### config.mk
export PLATFORM = ihp-sg13g2
export DESIGN_NAME = tlb_miss_handler
export DESIGN_NICKNAME = d
export VERILOG_FILES = /design/src/rtl/tlb_miss_handler.sv
export SDC_FILE = /design/constraint.sdc
export NUM_CORES = 1
export LEC_CHECK = 0
export BUFFER_PORTS_ARGS = -buffer_cell sg13g2_buf_2
export CORE_ASPECT_RATIO = 0.9
export CORE_MARGIN = 22
export CORE_UTILIZATION = 54
export DETAILED_ROUTE_END_ITERATION = 8
export PLACE_DENSITY_LB_ADDON = 0.25
export SETUP_SLACK_MARGIN = 0.3
export SLEW_MARGIN = 10
export SYNTH_ARGS = -nofsm -noshare
export SYNTH_HDL_FRONTEND = slang
export SYNTH_SLANG_ARGS = --single-unit
### constraint.sdc
create_clock -name clk -period 2.3 [get_ports clk]
set_clock_uncertainty 0.1 [all_clocks]
set_input_delay 0.46 -clock clk [delete_from_list [all_inputs] [get_ports clk]]
set_output_delay 0.46 -clock clk [all_outputs]
set_load 0.01 [all_outputs]
### src/rtl/tlb_miss_handler.sv
// rtl/tlb_miss_handler.sv - TLB refill engine: PTE fetch over a read master, install via config writes
// The writes go to the low word, then the high word, then the trigger. The trigger carries a round-robin way.
module tlb_miss_handler #(
    parameter int          LOG_PAGESIZE = 13,
    parameter logic [31:0] TLB_CFG_BASE = 32'h0
) (
    input  logic        clk,
    input  logic        rst,
    input  logic        miss_i,
    input  logic [31:0] miss_adr_i,
    input  logic [15:0] miss_asid_i,
    output logic        missack_o,
    input  logic [31:0] ptbr_i,
    output logic        mem_cyc_o,
    output logic        mem_stb_o,
    output logic [7:0]  mem_sel_o,
    output logic [31:0] mem_adr_o,
    input  logic        mem_ack_i,
    input  logic        mem_err_i,
    input  logic [63:0] mem_dat_i,
    output logic        tlb_cyc_o,
    output logic        tlb_stb_o,
    output logic        tlb_we_o,
    output logic [7:0]  tlb_sel_o,
    output logic [31:0] tlb_adr_o,
    output logic [63:0] tlb_dat_o,
    input  logic        tlb_ack_i,
    output logic        tlb_hold_o,
    output logic        done_o,
    output logic        fault_o,
    output logic [31:0] fault_adr_o
);

    typedef enum logic [2:0] {
        S_IDLE, S_RD_WAIT, S_CHECK, S_WR_WAIT, S_WR_NEXT, S_DONE, S_FAULT
    } state_t;

    state_t      state_q, state_d;
    logic [31:0] miss_adr_q, miss_adr_d;
    logic [15:0] miss_asid_q, miss_asid_d;
    logic [63:0] pte_q, pte_d;
    logic [1:0]  widx_q, widx_d;
    logic [1:0]  way_q, way_d;
    logic        missack_q, missack_d;
    logic        mem_cyc_q, mem_cyc_d;
    logic [7:0]  mem_sel_q, mem_sel_d;
    logic [31:0] mem_adr_q, mem_adr_d;
    logic        tlb_cyc_q, tlb_cyc_d;
    logic [7:0]  tlb_sel_q, tlb_sel_d;
    logic [31:0] tlb_adr_q, tlb_adr_d;
    logic [63:0] tlb_dat_q, tlb_dat_d;
    logic        hold_q, hold_d;
    logic        done_q, done_d;
    logic        fault_q, fault_d;
    logic [31:0] fault_adr_q, fault_adr_d;
    logic [31:0] pte_off;
    logic [31:0] wr_adr;
    logic [63:0] wr_dat;

    assign pte_off = 32'({miss_adr_i[31:LOG_PAGESIZE], 3'b000});

    always_ff @(posedge clk) begin
        if (rst) begin
            state_q <= S_IDLE;
        end else begin
            state_q <= state_d;
        end
    end

    always_comb begin
        state_d = state_q;
        case (state_q)
            S_IDLE:    if (miss_i) state_d = S_RD_WAIT;
            S_RD_WAIT: begin
                if (mem_err_i)      state_d = S_FAULT;
                else if (mem_ack_i) state_d = S_CHECK;
            end
            S_CHECK:   state_d = pte_q[0] ? S_WR_WAIT : S_FAULT;
            S_WR_WAIT: if (tlb_ack_i) state_d = (widx_q == 2'd2) ? S_DONE : S_WR_NEXT;
            S_WR_NEXT: state_d = S_WR_WAIT;
            S_DONE:    state_d = S_IDLE;
            S_FAULT:   state_d = S_IDLE;
            default:   state_d = S_IDLE;
        endcase
    end

    // Register address/data for the write selected by widx_q (already advanced when WR_NEXT issues it).
    always_comb begin
        case (widx_q)
            2'd0: begin
                wr_adr = TLB_CFG_BASE;
                wr_dat = pte_q;
            end
            2'd1: begin
                wr_adr = TLB_CFG_BASE + 32'h08;
                wr_dat = {32'(miss_adr_q[31:LOG_PAGESIZE+9]), 16'h0, miss_asid_q};
            end
            default: begin
                wr_adr = TLB_CFG_BASE + 32'h20;
                wr_dat = {32'h0, 1'b1, 13'h0, way_q, 7'h0,
                          miss_adr_q[LOG_PAGESIZE+8:LOG_PAGESIZE]};
            end
        endcase
    end

    always_comb begin
        miss_adr_d  = miss_adr_q;
        miss_asid_d = miss_asid_q;
        pte_d       = pte_q;
        widx_d      = widx_q;
        way_d       = way_q;
        missack_d   = 1'b0;
        mem_cyc_d   = (state_d == S_RD_WAIT);
        mem_sel_d   = mem_cyc_d ? 8'hFF : 8'h00;
        mem_adr_d   = mem_adr_q;
        tlb_cyc_d   = (state_d == S_WR_WAIT);
        tlb_sel_d   = tlb_cyc_d ? 8'hFF : 8'h00;
        tlb_adr_d   = tlb_adr_q;
        tlb_dat_d   = tlb_dat_q;
        hold_d      = (state_d == S_RD_WAIT) || (state_d == S_CHECK) ||
                      (state_d == S_WR_WAIT) || (state_d == S_WR_NEXT);
        done_d      = (state_d == S_DONE);
        fault_d     = (state_d == S_FAULT);
        fault_adr_d = fault_adr_q;
        case (state_q)
            S_IDLE: begin
                if (miss_i) begin
                    miss_adr_d  = miss_adr_i;
                    miss_asid_d = miss_asid_i;
                    missack_d   = 1'b1;
                    mem_adr_d   = ptbr_i + pte_off;
                    widx_d      = 2'd0;
                end
            end
            S_RD_WAIT: if (mem_ack_i && !mem_err_i) pte_d = mem_dat_i;
            S_WR_WAIT: if (tlb_ack_i) widx_d = widx_q + 2'd1;
            S_DONE:    way_d = way_q + 2'd1;
            default:   ;
        endcase
        if (state_d == S_FAULT) fault_adr_d = miss_adr_q;
        if ((state_d == S_WR_WAIT) && (state_q != S_WR_WAIT)) begin
            tlb_adr_d = wr_adr;
            tlb_dat_d = wr_dat;
        end
    end

    always_ff @(posedge clk) begin
        if (rst) begin
            miss_adr_q  <= 32'h0;
            miss_asid_q <= 16'h0;
            pte_q       <= 64'h0;
            widx_q      <= 2'd0;
            way_q       <= 2'd0;
            missack_q   <= 1'b0;
            mem_cyc_q   <= 1'b0;
            mem_sel_q   <= 8'h00;
            mem_adr_q   <= 32'h0;
            tlb_cyc_q   <= 1'b0;
            tlb_sel_q   <= 8'h00;
            tlb_adr_q   <= 32'h0;
            tlb_dat_q   <= 64'h0;
            hold_q      <= 1'b0;
            done_q      <= 1'b0;
            fault_q     <= 1'b0;
            fault_adr_q <= 32'h0;
        end else begin
            miss_adr_q  <= miss_adr_d;
            miss_asid_q <= miss_asid_d;
            pte_q       <= pte_d;
            widx_q      <= widx_d;
            way_q       <= way_d;
            missack_q   <= missack_d;
            mem_cyc_q   <= mem_cyc_d;
            mem_sel_q   <= mem_sel_d;
            mem_adr_q   <= mem_adr_d;
            tlb_cyc_q   <= tlb_cyc_d;
            tlb_sel_q   <= tlb_sel_d;
            tlb_adr_q   <= tlb_adr_d;
            tlb_dat_q   <= tlb_dat_d;
            hold_q      <= hold_d;
            done_q      <= done_d;
            fault_q     <= fault_d;
            fault_adr_q <= fault_adr_d;
        end
    end

    assign missack_o   = missack_q;
    assign mem_cyc_o   = mem_cyc_q;
    assign mem_stb_o   = mem_cyc_q;
    assign mem_sel_o   = mem_sel_q;
    assign mem_adr_o   = mem_adr_q;
    assign tlb_cyc_o   = tlb_cyc_q;
    assign tlb_stb_o   = tlb_cyc_q;
    assign tlb_we_o    = tlb_cyc_q;
    assign tlb_sel_o   = tlb_sel_q;
    assign tlb_adr_o   = tlb_adr_q;
    assign tlb_dat_o   = tlb_dat_q;
    assign tlb_hold_o  = hold_q;
    assign done_o      = done_q;
    assign fault_o     = fault_q;
    assign fault_adr_o = fault_adr_q;

endmodule
# Word-level counts from Yosys, hierarchy flattened
# Cells that the tools add are included.
# totals
mem_bits_rw,0
n_memories,0
mem_bits_ro,0
regBits,301
latchBits,0
# classes
bitwise_logic,1
mux,15
addsub,3
div_mod_pow,0
magnitude_cmp,0
n_eq_ne,16
shifts,0
n_reduce_logical,13
multipliers,0
# ops
operator,count
64-bit case mux with 2 select lines,1
32-bit by 22-bit adder with 32-bit output,1
8-bit two-way mux,2
3-bit == test (second input constant),5
3-bit two-way mux,5
3-bit case mux with 5 select lines,1
3-bit by 2-bit == test with 1-bit output (second input constant),4
6-bit case mux with 2 select lines,1
3-bit by 1-bit == test with 1-bit output (second input constant),2
2-bit by 1-bit adder with 2-bit output (second input constant),2
2-bit two-way mux,2
2-bit inequality test (second input constant),2
2-bit case mux with 2 select lines,1
2-bit AND reduction,2
3-bit logical NOT,1
1-bit logical OR,3
3-bit by 2-bit inequality test with 1-bit output (second input constant),1
3-bit AND reduction,1
2-bit by 1-bit == test with 1-bit output (second input constant),1
2-bit == test (second input constant),1
1-bit logical AND,2
2-bit logical NOT,1
1-bit two-way mux,2
2-bit nonzero test,1
3 further kinds,3

# Depth between registers and ports, before layout
# Gate-level depths: netlist of the first run.
# depth
word_depth,8
mapped_depth,13
mapped_depth_nobuf,9

# Worst setup path after synthesis of the first run
# Ideal clock, no wire load.
# synth_path
path_type,input -> register
startpoint,in ptbr_i[3]
endpoint,"reg mem_adr_q[29], in the netlist mem_adr_o[29]"
setup_ns,0.122
path_buffers,3
t_arrival_ns,1.827
t_required_ns,2.078
slack_ns,0.251
stages,12
cell_sequence,and2_2 -> a221oi_1 -> a221oi_1 -> buf_4 -> a22oi_1 -> buf_4 -> o21ai_1 -> and4_1 -> buf_8 -> nand4_1 -> xor2_1 -> a21oi_2
# synth_via
elab_chain_cells,1
# synth_rtl
element,line_no,text
"start, declared",13,"input logic [31:0] ptbr_i,"
32-bit by 22-bit adder with 32-bit output,131,mem_adr_d = ptbr_i + pte_off;
"end signal, assigned",175,mem_adr_q <= mem_adr_d;
"end, declared",47,"logic [31:0] mem_adr_q, mem_adr_d;"
# Every way passes these cells.
# A chain may end at the register's enable or synchronous reset.

# Final worst setup path of the first run
# layout_path
startpoint,in miss_adr_i[14]
endpoint,"reg mem_adr_q[16], in the netlist mem_adr_o[16]"
# layout_via
elab_chain_cells,1
# layout_rtl
element,line_no,text
"start, declared",10,"input logic [31:0] miss_adr_i,"
32-bit by 22-bit adder with 32-bit output,131,
# Every way passes these cells.

==> flow_metrics.env, run 1 <==
export IMPL_p_total_uw=14600
export IMPL_crit_required_ns=2.35
export IMPL_cts_hold_buf=0
export IMPL_synth_distinct_cells=34
export IMPL_fin_tns_setup_ns=0
export IMPL_p_leak_uw=0.938
export IMPL_viasPerCell=5.44
export IMPL_cts_tree="done"
export IMPL_synth_seq_cells=255
export IMPL_reg2reg_from="state_q[0]$_SDFF_PP0_"
export IMPL_synth_cells=1479
export IMPL_cp_arrival_ns=1.98
export IMPL_core_area_sq_um=41700
export IMPL_outcome="completed"
export IMPL_num_rows=51
export IMPL_port_buffers=304
export IMPL_io_pins=335
export IMPL_drv_fanout=0
export IMPL_clk_pin_slew_worst_paths_ns=0.03
export IMPL_grt_remaining_overflow=0
export IMPL_critical_path_class="input pin to register"
export IMPL_die_h_microns=239
export IMPL_initial_core_util_pct=54.7
export IMPL_taps=0
export IMPL_start_kind="input pin"
export IMPL_htreeDepth=3
export IMPL_slew_headroom_pct=87.3
export IMPL_synth_area_per_cell_sq_um=15.4
export IMPL_synth_area_leader_cell="dfrbpq_1"
export IMPL_ys_warn_count=1
export IMPL_synth_top_area_share_pct=54.7
export IMPL_insertion_delay_ns=0.29
export IMPL_drcViolationCount=0
export IMPL_grt_usage_pct=11.0
export IMPL_vias=11400
export IMPL_min_period_over_period_pct=83.6
export IMPL_place_gp_congestion=0.591
export IMPL_worstMarginPinSlew_ns=0.318
export IMPL_setup_violations=0
export IMPL_yosysSeqAreaShare_pct=54.7
export IMPL_hpwl_microns=43600
export IMPL_die_w_microns=261
export IMPL_dieArea_sq_um=62400
export IMPL_routed_wl_microns=53500
export IMPL_drt_iter0_drc=733
export IMPL_cts_buffer_depth=3
export IMPL_grt_start_max_net_pins=9
export IMPL_p_per_area_nw_per_um2=501
export IMPL_area_growth_pct=28.0
export IMPL_drv_cap=0
export IMPL_grt_pass1_vias=11500
export IMPL_fmax_mhz=520
export IMPL_cts_sinks=255
export IMPL_finalNetCount=2246
export IMPL_dr_pass1_iters=5
export IMPL_wl_per_cell_microns=25.6
export IMPL_slew_violations=0
export IMPL_drive_gt1_share_pct=17.5
export IMPL_diodes=0
export IMPL_hold_viol_final=0
export IMPL_numCtsBuffers=41
export IMPL_hold_path_class="register to register"
export IMPL_cts_root_buf="buf_8"
export IMPL_synthTopCellsByArea="dfrbpq_1, nand2_1, a21oi_1"
export IMPL_antenna_found_initial=0
export IMPL_synth_cell_area_sq_um=22800
export IMPL_crit_path_start="miss_adr_i[14]"
export IMPL_cp_max_fo=6
export IMPL_detail_route_antenna_nets=0
export IMPL_min_delay_start="miss_adr_q[2]$_SDFFE_PP0P_"
export IMPL_max_vdd_ir_drop_mv=15.2
export IMPL_fin_crit_ns=1.92
export IMPL_grt_pass1_wl_microns=80900
export IMPL_endpoint_kind="register"
export IMPL_rsz0062_at_grt="no"
==> repair_timing <==
action	in CTS	in global routing
setup buffers	0	2
gates resized for setup	0	3
setup endpoints to repair	0	17
==> per-stage QoR <==
| stage | instance area, sq um | std cells | setup WS, ns | utilization (%) | hold WS, ns |
|---|---|---|---|---|---|
| floorplan | 24900 | 1762 | 0.251 | - | 0.173 |
| global placement | 27600 | 2051 | 0.107 | 66.0 | 0.177 |
| detailed placement | 27600 | 2051 | 0.0537 | 66.0 | 0.185 |
| CTS | 29200 | 2093 | 0.362 | 70.0 | 0.190 |
| global route | 29200 | 2095 | 0.291 | 70.1 | 0.202 |
| finish | 29200 | 2095 | 0.376 | 70.1 | 0.190 |
==> cells in the final DEF (no fill, tap or decap), types with 3 or more instances in the layout <==
cell / netlist / final
dfrbpq_1: 255 / 255
a221oi_1: 11 / 11
tiehi: 1 / 255
o21ai_1: 37 / 37
buf_8: 1 / 11
a21oi_1: 283 / 283
xnor2_1: 21 / 21
nor2b_1: 9 / 9
nand3_1: 51 / 51
nand3b_1: 3 / 3
xor2_1: 23 / 23
and2_1: 33 / 33
nand2_1: 392 / 392
a22oi_1: 5 / 5
buf_16: 0 / 32
and4_1: 3 / 3
or2_1: 12 / 12
nand4_1: 4 / 4
and3_1: 3 / 3
tielo: 1 / 30
nor2_1: 94 / 94
inv_1: 15 / 16
buf_2: 11 / 318
a21o_1: 5 / 5
nor3_1: 33 / 33
buf_1: 155 / 140
==> cells in the mapped netlist <==
master    instances
nand2b_1          2
buf_4             4
nor2_1           94
and2_1           33
tiehi             1
nor4_1            2
and3_1            3
o21ai_1          37
inv_1            15
buf_2            11
a21o_1            5
buf_1           155
a221oi_1         11
or4_1             2
nand4_1           4
and2_2            1
or3_1             2
xnor2_1          21
nand3_1          51
a22oi_1           5
a21oi_1         283
nand3b_1          3
nor3_1           33
nor4_2            1
dfrbpq_1        255
nor2b_1           9
nand2_1         392
tielo             1
or2_1            12
a21oi_2           2
xor2_1           23
buf_8             1
mux2_1            2
and4_1            3
==> flip-flops by register name (all words and copies together) (netlist names) <==
register	count
tlb_adr_o	2
fault_adr_o	32
miss_asid_q	16
missack_o	1
tlb_sel_o	1
miss_adr_q	32
tlb_dat_o	64
done_o	1
state_q	3
mem_adr_o	32
mem_sel_o	1
widx_q	2
way_q	2
fault_o	1
tlb_hold_o	1
pte_q	64
==> critical path, cell delays in order <==
cell and delay [ns]:
buf_2 0.08, or2_1 0.12, a221oi_1 0.13, a221oi_1 0.15, a22oi_1 0.10, buf_2 0.12
buf_1 0.14, buf_1 0.15, a21oi_1 0.13, o21ai_1 0.11, a21oi_1 0.09, xnor2_1 0.10
o21ai_1 0.09
==> power breakdown <==
| part | internal [uW] | switching [uW] |
|---|---|---|
| registers | 7320 | 343 |
| clock network | 2310 | 1270 |
| logic | 1240 | 2170 |
| total | 10900 | 3780 |
==> metal layers <==
layer   wire length, microns  up-vias  share of wire (%)  global-route usage [%]
Metal5                     0        -                  0                       0
Metal4                  1720        0                3.2                   0.340
Metal3                 22400      245                 42                    16.3
Metal2                 29500     5162                 55                    28.8
Metal1                     -     5980                  -                       -
==> logic make-up after synthesis <==
logic type	Yosys count	share of synthesized area [%]
AO/OA/AOI/OAI	343	14.0
XOR/XNOR	44	2.80
AND/OR/NAND/NOR	647	22.2
multiplexers	2	0.159
buffers and inverters	186	6.07
flip-flops	255	54.7
other	2	0.0635
==> worst paths after layout <==
check / endpoint / slack [ns] / cells past startpoint
min: fault_adr_o[2]$_SDFFE_PP0P_ / 0.19 / 2
max reg2reg: tlb_dat_o[2]$_SDFFE_PP0P_ / 0.47 / 13
min reg2reg: fault_adr_o[2]$_SDFFE_PP0P_ / 0.19 / 2
max: mem_adr_o[16]$_SDFFE_PP0P_ / 0.38 / 13
==> final cells by class <==
cell class,count,area [sq um]
Multi-Input combinational cell,1036,8950
Clock buffer,41,1660
Fill cell,2032,12500
Sequential cell,255,12500
Inverter,15,81.6
Timing Repair Buffer,462,3980
Tie cell,285,2070
Clock inverter,1,5.44
Note: power is estimated with default switching activity, not from simulation.
==> run 2: changes to the inputs <==
==> constraint.sdc (replaced) <==
create_clock -name clk -period 1.93 [get_ports clk]
set_clock_uncertainty 0.1 [all_clocks]
set_input_delay 0.386 -clock clk [delete_from_list [all_inputs] [get_ports clk]]
set_output_delay 0.386 -clock clk [all_outputs]
set_load 0.01 [all_outputs]
==> run 2 against run 1 <==
Cell count is 3.9% higher. Clock power grew 19%. Critical endpoint is now mem_adr_o[13]$_SDFFE_PP0P_. Cell area grew 7.5%.
==> flow_metrics.env, run 2 (synthesis gave the netlist of run 1 again) <==
export IMPL_min_period_over_period_pct=96.7
export IMPL_hold_viol_final=0
export IMPL_grt_usage_pct=11.5
export IMPL_drv_fanout=0
export IMPL_endpoint="mem_adr_o[13]$_SDFFE_PP0P_"
export IMPL_max_vdd_ir_drop_mv=13.8
export IMPL_num_rows=51
export IMPL_start_kind="input pin"
export IMPL_hold_path_class="input pin to register"
export IMPL_die_w_microns=261
export IMPL_nFillCells=1866
export IMPL_dpl_cell_count=2096
export IMPL_clk_pin_slew_worst_paths_ns=0.03
export IMPL_utilization_pct=75.4
export IMPL_cp_arrival_ns=1.94
export IMPL_p_leak_uw=0.851
export IMPL_grt_start_max_net_pins=9
export IMPL_antenna_found_initial=0
export IMPL_core_area_sq_um=41700
export IMPL_crit_required_ns=2.00
export IMPL_insertion_delay_ns=0.29
export IMPL_wl_per_cell_microns=26.7
export IMPL_critPathSlowestCell="a221oi_1"
export IMPL_path_cells="buf_16 -> or2_1 -> a221oi_1 -> a221oi_1 -> buf_2 -> buf_8 -> buf_1 -> o21ai_1 -> a21oi_2 -> a21o_1 -> a221oi_1 -> buf_1 -> o21ai_1 -> nand3_1"
export IMPL_place_area_sq_um=28000
export IMPL_cpMostUsedCell="a221oi_1"
export IMPL_slew_headroom_pct=88.6
export IMPL_drt_iter0_drc=870
export IMPL_worstMarginPinSlew_ns=0.285
export IMPL_routed_wl_microns=58100
export IMPL_dieArea_sq_um=62400
export IMPL_r2r_slack_ns=0.16
export IMPL_fin_crit_ns=1.87
export IMPL_port_buffers=304
export IMPL_slew_violations=0
export IMPL_final_cell_mix="buf_2, nand2_1, tiehi"
export IMPL_timing_rr_end="mem_sel_o[6]$_SDFF_PP0_"
export IMPL_taps=0
export IMPL_reg2reg_from="state_q[0]$_SDFF_PP0_"
export IMPL_grt_remaining_overflow=0
export IMPL_cp_max_fo=5
export IMPL_numCtsBuffers=41
export IMPL_area_growth_pct=37.6
export IMPL_endpoint_kind="register"
export IMPL_grt_pass1_wl_microns=84500
export IMPL_fmax_mhz=536
export IMPL_crit_path_start="ptbr_i[4]"
export IMPL_die_h_microns=239
export IMPL_grt_pass1_vias=12000
export IMPL_drcViolationCount=0
export IMPL_htreeDepth=3
export IMPL_cts_buffer_depth=3
export IMPL_vias=12100
export IMPL_hpwl_microns=45200
export IMPL_cts_tree="done"
export IMPL_finalNetCount=2327
export IMPL_detail_route_antenna_nets=0
export IMPL_fin_ws_ns=0.0636
export IMPL_viasPerCell=5.56
export IMPL_cts_root_buf="buf_8"
export IMPL_cts_sinks=255
export IMPL_p_per_area_nw_per_um2=613
export IMPL_io_pins=335
export IMPL_hold_slack_ns=0.169
export IMPL_place_ws_ns=-0.192
export IMPL_outcome="completed"
export IMPL_final_common_cell="buf_2"
export IMPL_dr_pass1_iters=4
export IMPL_critical_path_class="input pin to register"
export IMPL_place_gp_congestion=0.607
export IMPL_drv_cap=0
export IMPL_setup_violations=0
export IMPL_diodes=0
export IMPL_rsz0062_at_grt="yes"
export IMPL_critPathMaxStageDelay_ns=0.19
export IMPL_rr_worst_depth=17
export IMPL_drive_gt1_share_pct=26.8
export IMPL_fin_cells=2176
export IMPL_initial_core_util_pct=54.7
export IMPL_final_cell_area_sq_um=31400
export IMPL_cts_hold_buf=0
run 2: worst min-delay path by stage:
stage                                     from                     endpoint  slack, ns  cells past startpoint
CTS                              mem_dat_i[57]       pte_q[57]$_SDFFE_PP0P_       0.14                      3
floorplan           miss_adr_q[0]$_SDFFE_PP0P_  fault_adr_o[0]$_SDFFE_PP0P_       0.17                      2
detailed placement  miss_adr_q[6]$_SDFFE_PP0P_  fault_adr_o[6]$_SDFFE_PP0P_       0.18                      2
global placement    miss_adr_q[6]$_SDFFE_PP0P_  fault_adr_o[6]$_SDFFE_PP0P_       0.18                      2
global route                     mem_dat_i[16]       pte_q[16]$_SDFFE_PP0P_       0.13                      3
finish                            mem_dat_i[9]        pte_q[9]$_SDFFE_PP0P_       0.17                      3
run 2: final cells by class:
type | instances | area [sq um] | share of cell area, %
repair buffers | 543 | 5470 | 17.4
multi-input cells | 1036 | 9650 | 30.7
flip-flops and latches | 255 | 12500 | 39.7
clock buffers | 41 | 1660 | 5.29
clock inverters | 1 | 5.44 | 0.0173
inverters | 15 | 87.1 | 0.277
tie cells | 285 | 2070 | 6.58
run 2: worst max-delay path: cells and delay by family:
family                 cells  cell delay [ns]
AO/OA/AOI/OAI              7             0.94
buffers and inverters      5             0.45
AND/OR/NAND/NOR            2             0.15
run 2: routing by layer:
metal   wire length (microns)  vias to the layer above  track usage, %  part of all wire [%]
Metal1                      -                     6155               -                     -
Metal2                  31700                     5528            30.0                    55
Metal3                  23700                      409            17.0                    41
Metal4                   2740                        5           0.423                   4.7
Metal5                     25                        -               0                 0.043
run 2: timing repair:
item	CTS	global route
gates resized for setup	14	228
pin swaps	16	102
hold endpoints to repair	0	0
setup endpoints to repair	136	152
setup buffers	21	17
run 2: report_power, final:
group	internal [uW]	switching, uW	total [uW]
Combinational	2710	3140	5860
Clock	2750	1500	4260
Sequential	8730	440	9170
Total	14200	5090	19300
run 2: per-stage QoR:
stage | TNS (ns) | total power (uW)
after CTS | 0 | 17900
final | 0 | 19300
after detailed placement | -2.38 | 13500
after floorplan | -0.0424 | 11500
after global routing | 0 | 20100
after global placement | -0.599 | 13400
==> run 3: changes to the inputs <==
--- a/config.mk
+++ b/config.mk
@@ -11,7 +11,7 @@
 export CORE_UTILIZATION = 54
 export DETAILED_ROUTE_END_ITERATION = 8
 export PLACE_DENSITY_LB_ADDON = 0.25
-export SETUP_SLACK_MARGIN = 0.3
+export SETUP_SLACK_MARGIN = 0.15
 export SLEW_MARGIN = 10
 export SYNTH_ARGS = -nofsm -noshare
 export SYNTH_HDL_FRONTEND = slang
==> run 3 against run 2 <==
Clock power about the same. Global-route usage is 0.36 points lower. Critical path depth is 2 lower. Largest cell class unchanged. Power fell by 8.0%. Count of clock-buffer cells in the layout did not move. Highest routed layer unchanged. First-iteration DRC count down 26%. Sequential cell count did not move. Utilization decreased by 3.6 points. Combinational power fell by 26%. Worst hold slack got worse by 0.0077 ns. Largest power group unchanged.
==> flow_metrics.env, run 3 (synthesis gave the netlist of run 1 again) <==
export IMPL_io_pins=335
export IMPL_cts_buffer_depth=3
export IMPL_drv_cap=0
export IMPL_clk_pin_slew_worst_paths_ns=0.03
export IMPL_fmax_mhz=548
export IMPL_dpl_cell_count=2096
export IMPL_p_leak_uw=0.892
export IMPL_num_rows=51
export IMPL_cts_tree="done"
export IMPL_hpwl_microns=44100
export IMPL_crit_required_ns=2.01
export IMPL_start_kind="input pin"
export IMPL_critPathSlowestCell="a221oi_1"
export IMPL_antenna_found_initial=0
export IMPL_fin_ws_ns=0.104
export IMPL_path_buf_inv=3
export IMPL_critPathTopFamily="compound AO/OA/AOI/OAI gates"
export IMPL_initial_core_util_pct=54.7
export IMPL_hold_path_class="input pin to register"
export IMPL_finalNetCount=2300
export IMPL_vias=11700
export IMPL_diodes=0
export IMPL_setup_violations=0
export IMPL_routed_wl_metal4_microns=2270
export IMPL_insertion_delay_ns=0.29
export IMPL_htreeDepth=3
export IMPL_cp_max_fo=6
export IMPL_critPathMaxStageDelay_ns=0.20
export IMPL_rsz0062_at_grt="yes"
export IMPL_cpMostUsedCell="a221oi_1"
export IMPL_numCtsBuffers=41
export IMPL_grt_usage_pct=11.2
export IMPL_slew_violations=0
export IMPL_place_ws_ns=-0.143
export IMPL_die_h_microns=239
export IMPL_fin_crit_ns=1.83
export IMPL_drcViolationCount=0
export IMPL_routed_wl_microns=54600
export IMPL_port_buffers=304
export IMPL_fin_cells=2149
export IMPL_metal3WireLength_microns=22800
export IMPL_drive_gt1_share_pct=18.6
export IMPL_p_per_area_nw_per_um2=592
export IMPL_detail_route_antenna_nets=0
export IMPL_min_period_over_period_pct=94.6
export IMPL_final_cell_mix="nand2_1, buf_2, a21oi_1"
export IMPL_drv_fanout=0
export IMPL_cp_arrival_ns=1.90
export IMPL_dieArea_sq_um=62400
export IMPL_critical_path_class="input pin to register"
export IMPL_cts_hold_buf=0
export IMPL_place_gp_congestion=0.601
export IMPL_hold_viol_final=0
export IMPL_worstMarginPinSlew_ns=0.445
export IMPL_endpoint_kind="register"
export IMPL_drt_metal2_wl_microns=29500
export IMPL_viasPerCell=5.45
export IMPL_area_growth_pct=31.0
export IMPL_outcome="completed"
export IMPL_grt_remaining_overflow=0
export IMPL_cts_sinks=255
export IMPL_dr_pass1_iters=5
export IMPL_path_cells="buf_8 -> or2_1 -> a221oi_1 -> a221oi_1 -> buf_2 -> a221oi_1 -> a21oi_2 -> a21o_1 -> a221oi_1 -> buf_1 -> o21ai_1 -> nand3_1"
export IMPL_taps=0
export IMPL_grt_pass1_wl_microns=82200
export IMPL_final_cell_area_sq_um=29900
export IMPL_max_vdd_ir_drop_mv=12.6
export IMPL_slew_headroom_pct=82.3
export IMPL_grt_start_max_net_pins=9
export IMPL_wl_per_cell_microns=25.4
export IMPL_grt_pass1_vias=11700
export IMPL_cts_root_buf="buf_8"
export IMPL_drt_iter0_drc=640
export IMPL_die_w_microns=261
export IMPL_place_area_sq_um=28000
export IMPL_core_area_sq_um=41700
export IMPL_final_common_cell="nand2_1"
-- run 3: per-layer routing --
layer	share of wire [%]	track usage (%)
Metal2	54	28.5
Metal3	42	16.8
Metal4	4.2	0.632
Metal5	0.022	0
-- run 3: what timing repair did --
action,4_1_cts,5_1_grt
resized for setup,0,39
pin swaps,0,20
setup endpoints to repair,2,127
setup buffers,1,10
-- run 3: area by class of cell --
type,instances,area (sq um)
sequential,255,12500
fill,2056,11800
multi-input combinational,1036,9030
timing repair buffer,516,4600
tie,285,2070
clock buffer,41,1660
inverter,15,81.6
clock inverter,1,5.44
-- run 3: worst paths after layout --
kind	from	to	slack [ns]	cells past startpoint
worst max register to register	state_q[2]$_SDFF_PP0_	tlb_dat_o[9]$_SDFFE_PP0P_	0.25	11
worst min register to register	tlb_dat_o[45]$_SDFFE_PP0P_	tlb_dat_o[45]$_SDFFE_PP0P_	0.19	2
worst min-delay path	mem_dat_i[17]	pte_q[17]$_SDFFE_PP0P_	0.16	3
worst max-delay path	ptbr_i[4]	mem_adr_o[13]$_SDFFE_PP0P_	0.10	12
-- run 3: worst min-delay path: stages --
cell and delay (ns):
buf_2 0.06, nand2_1 0.03, a21oi_1 0.05
-- run 3: power by group --
part           switching [uW]  internal [uW]
clock                    1500           2750
combinational            2660           1680
sequential                419           8720
-- run 3: through the flow --
step	util, %	total power [uW]	hold WS [ns]	TNS (ns)
2_1_floorplan	-	11500	0.173	-0.0447
3_3_place_gp	67.0	13300	0.180	-0.544
3_5_place_dp	67.0	13400	0.185	-1.08
4_1_cts	71.0	17700	0.140	0
5_1_grt	71.7	18500	0.132	0
6_report	71.7	17700	0.161	0
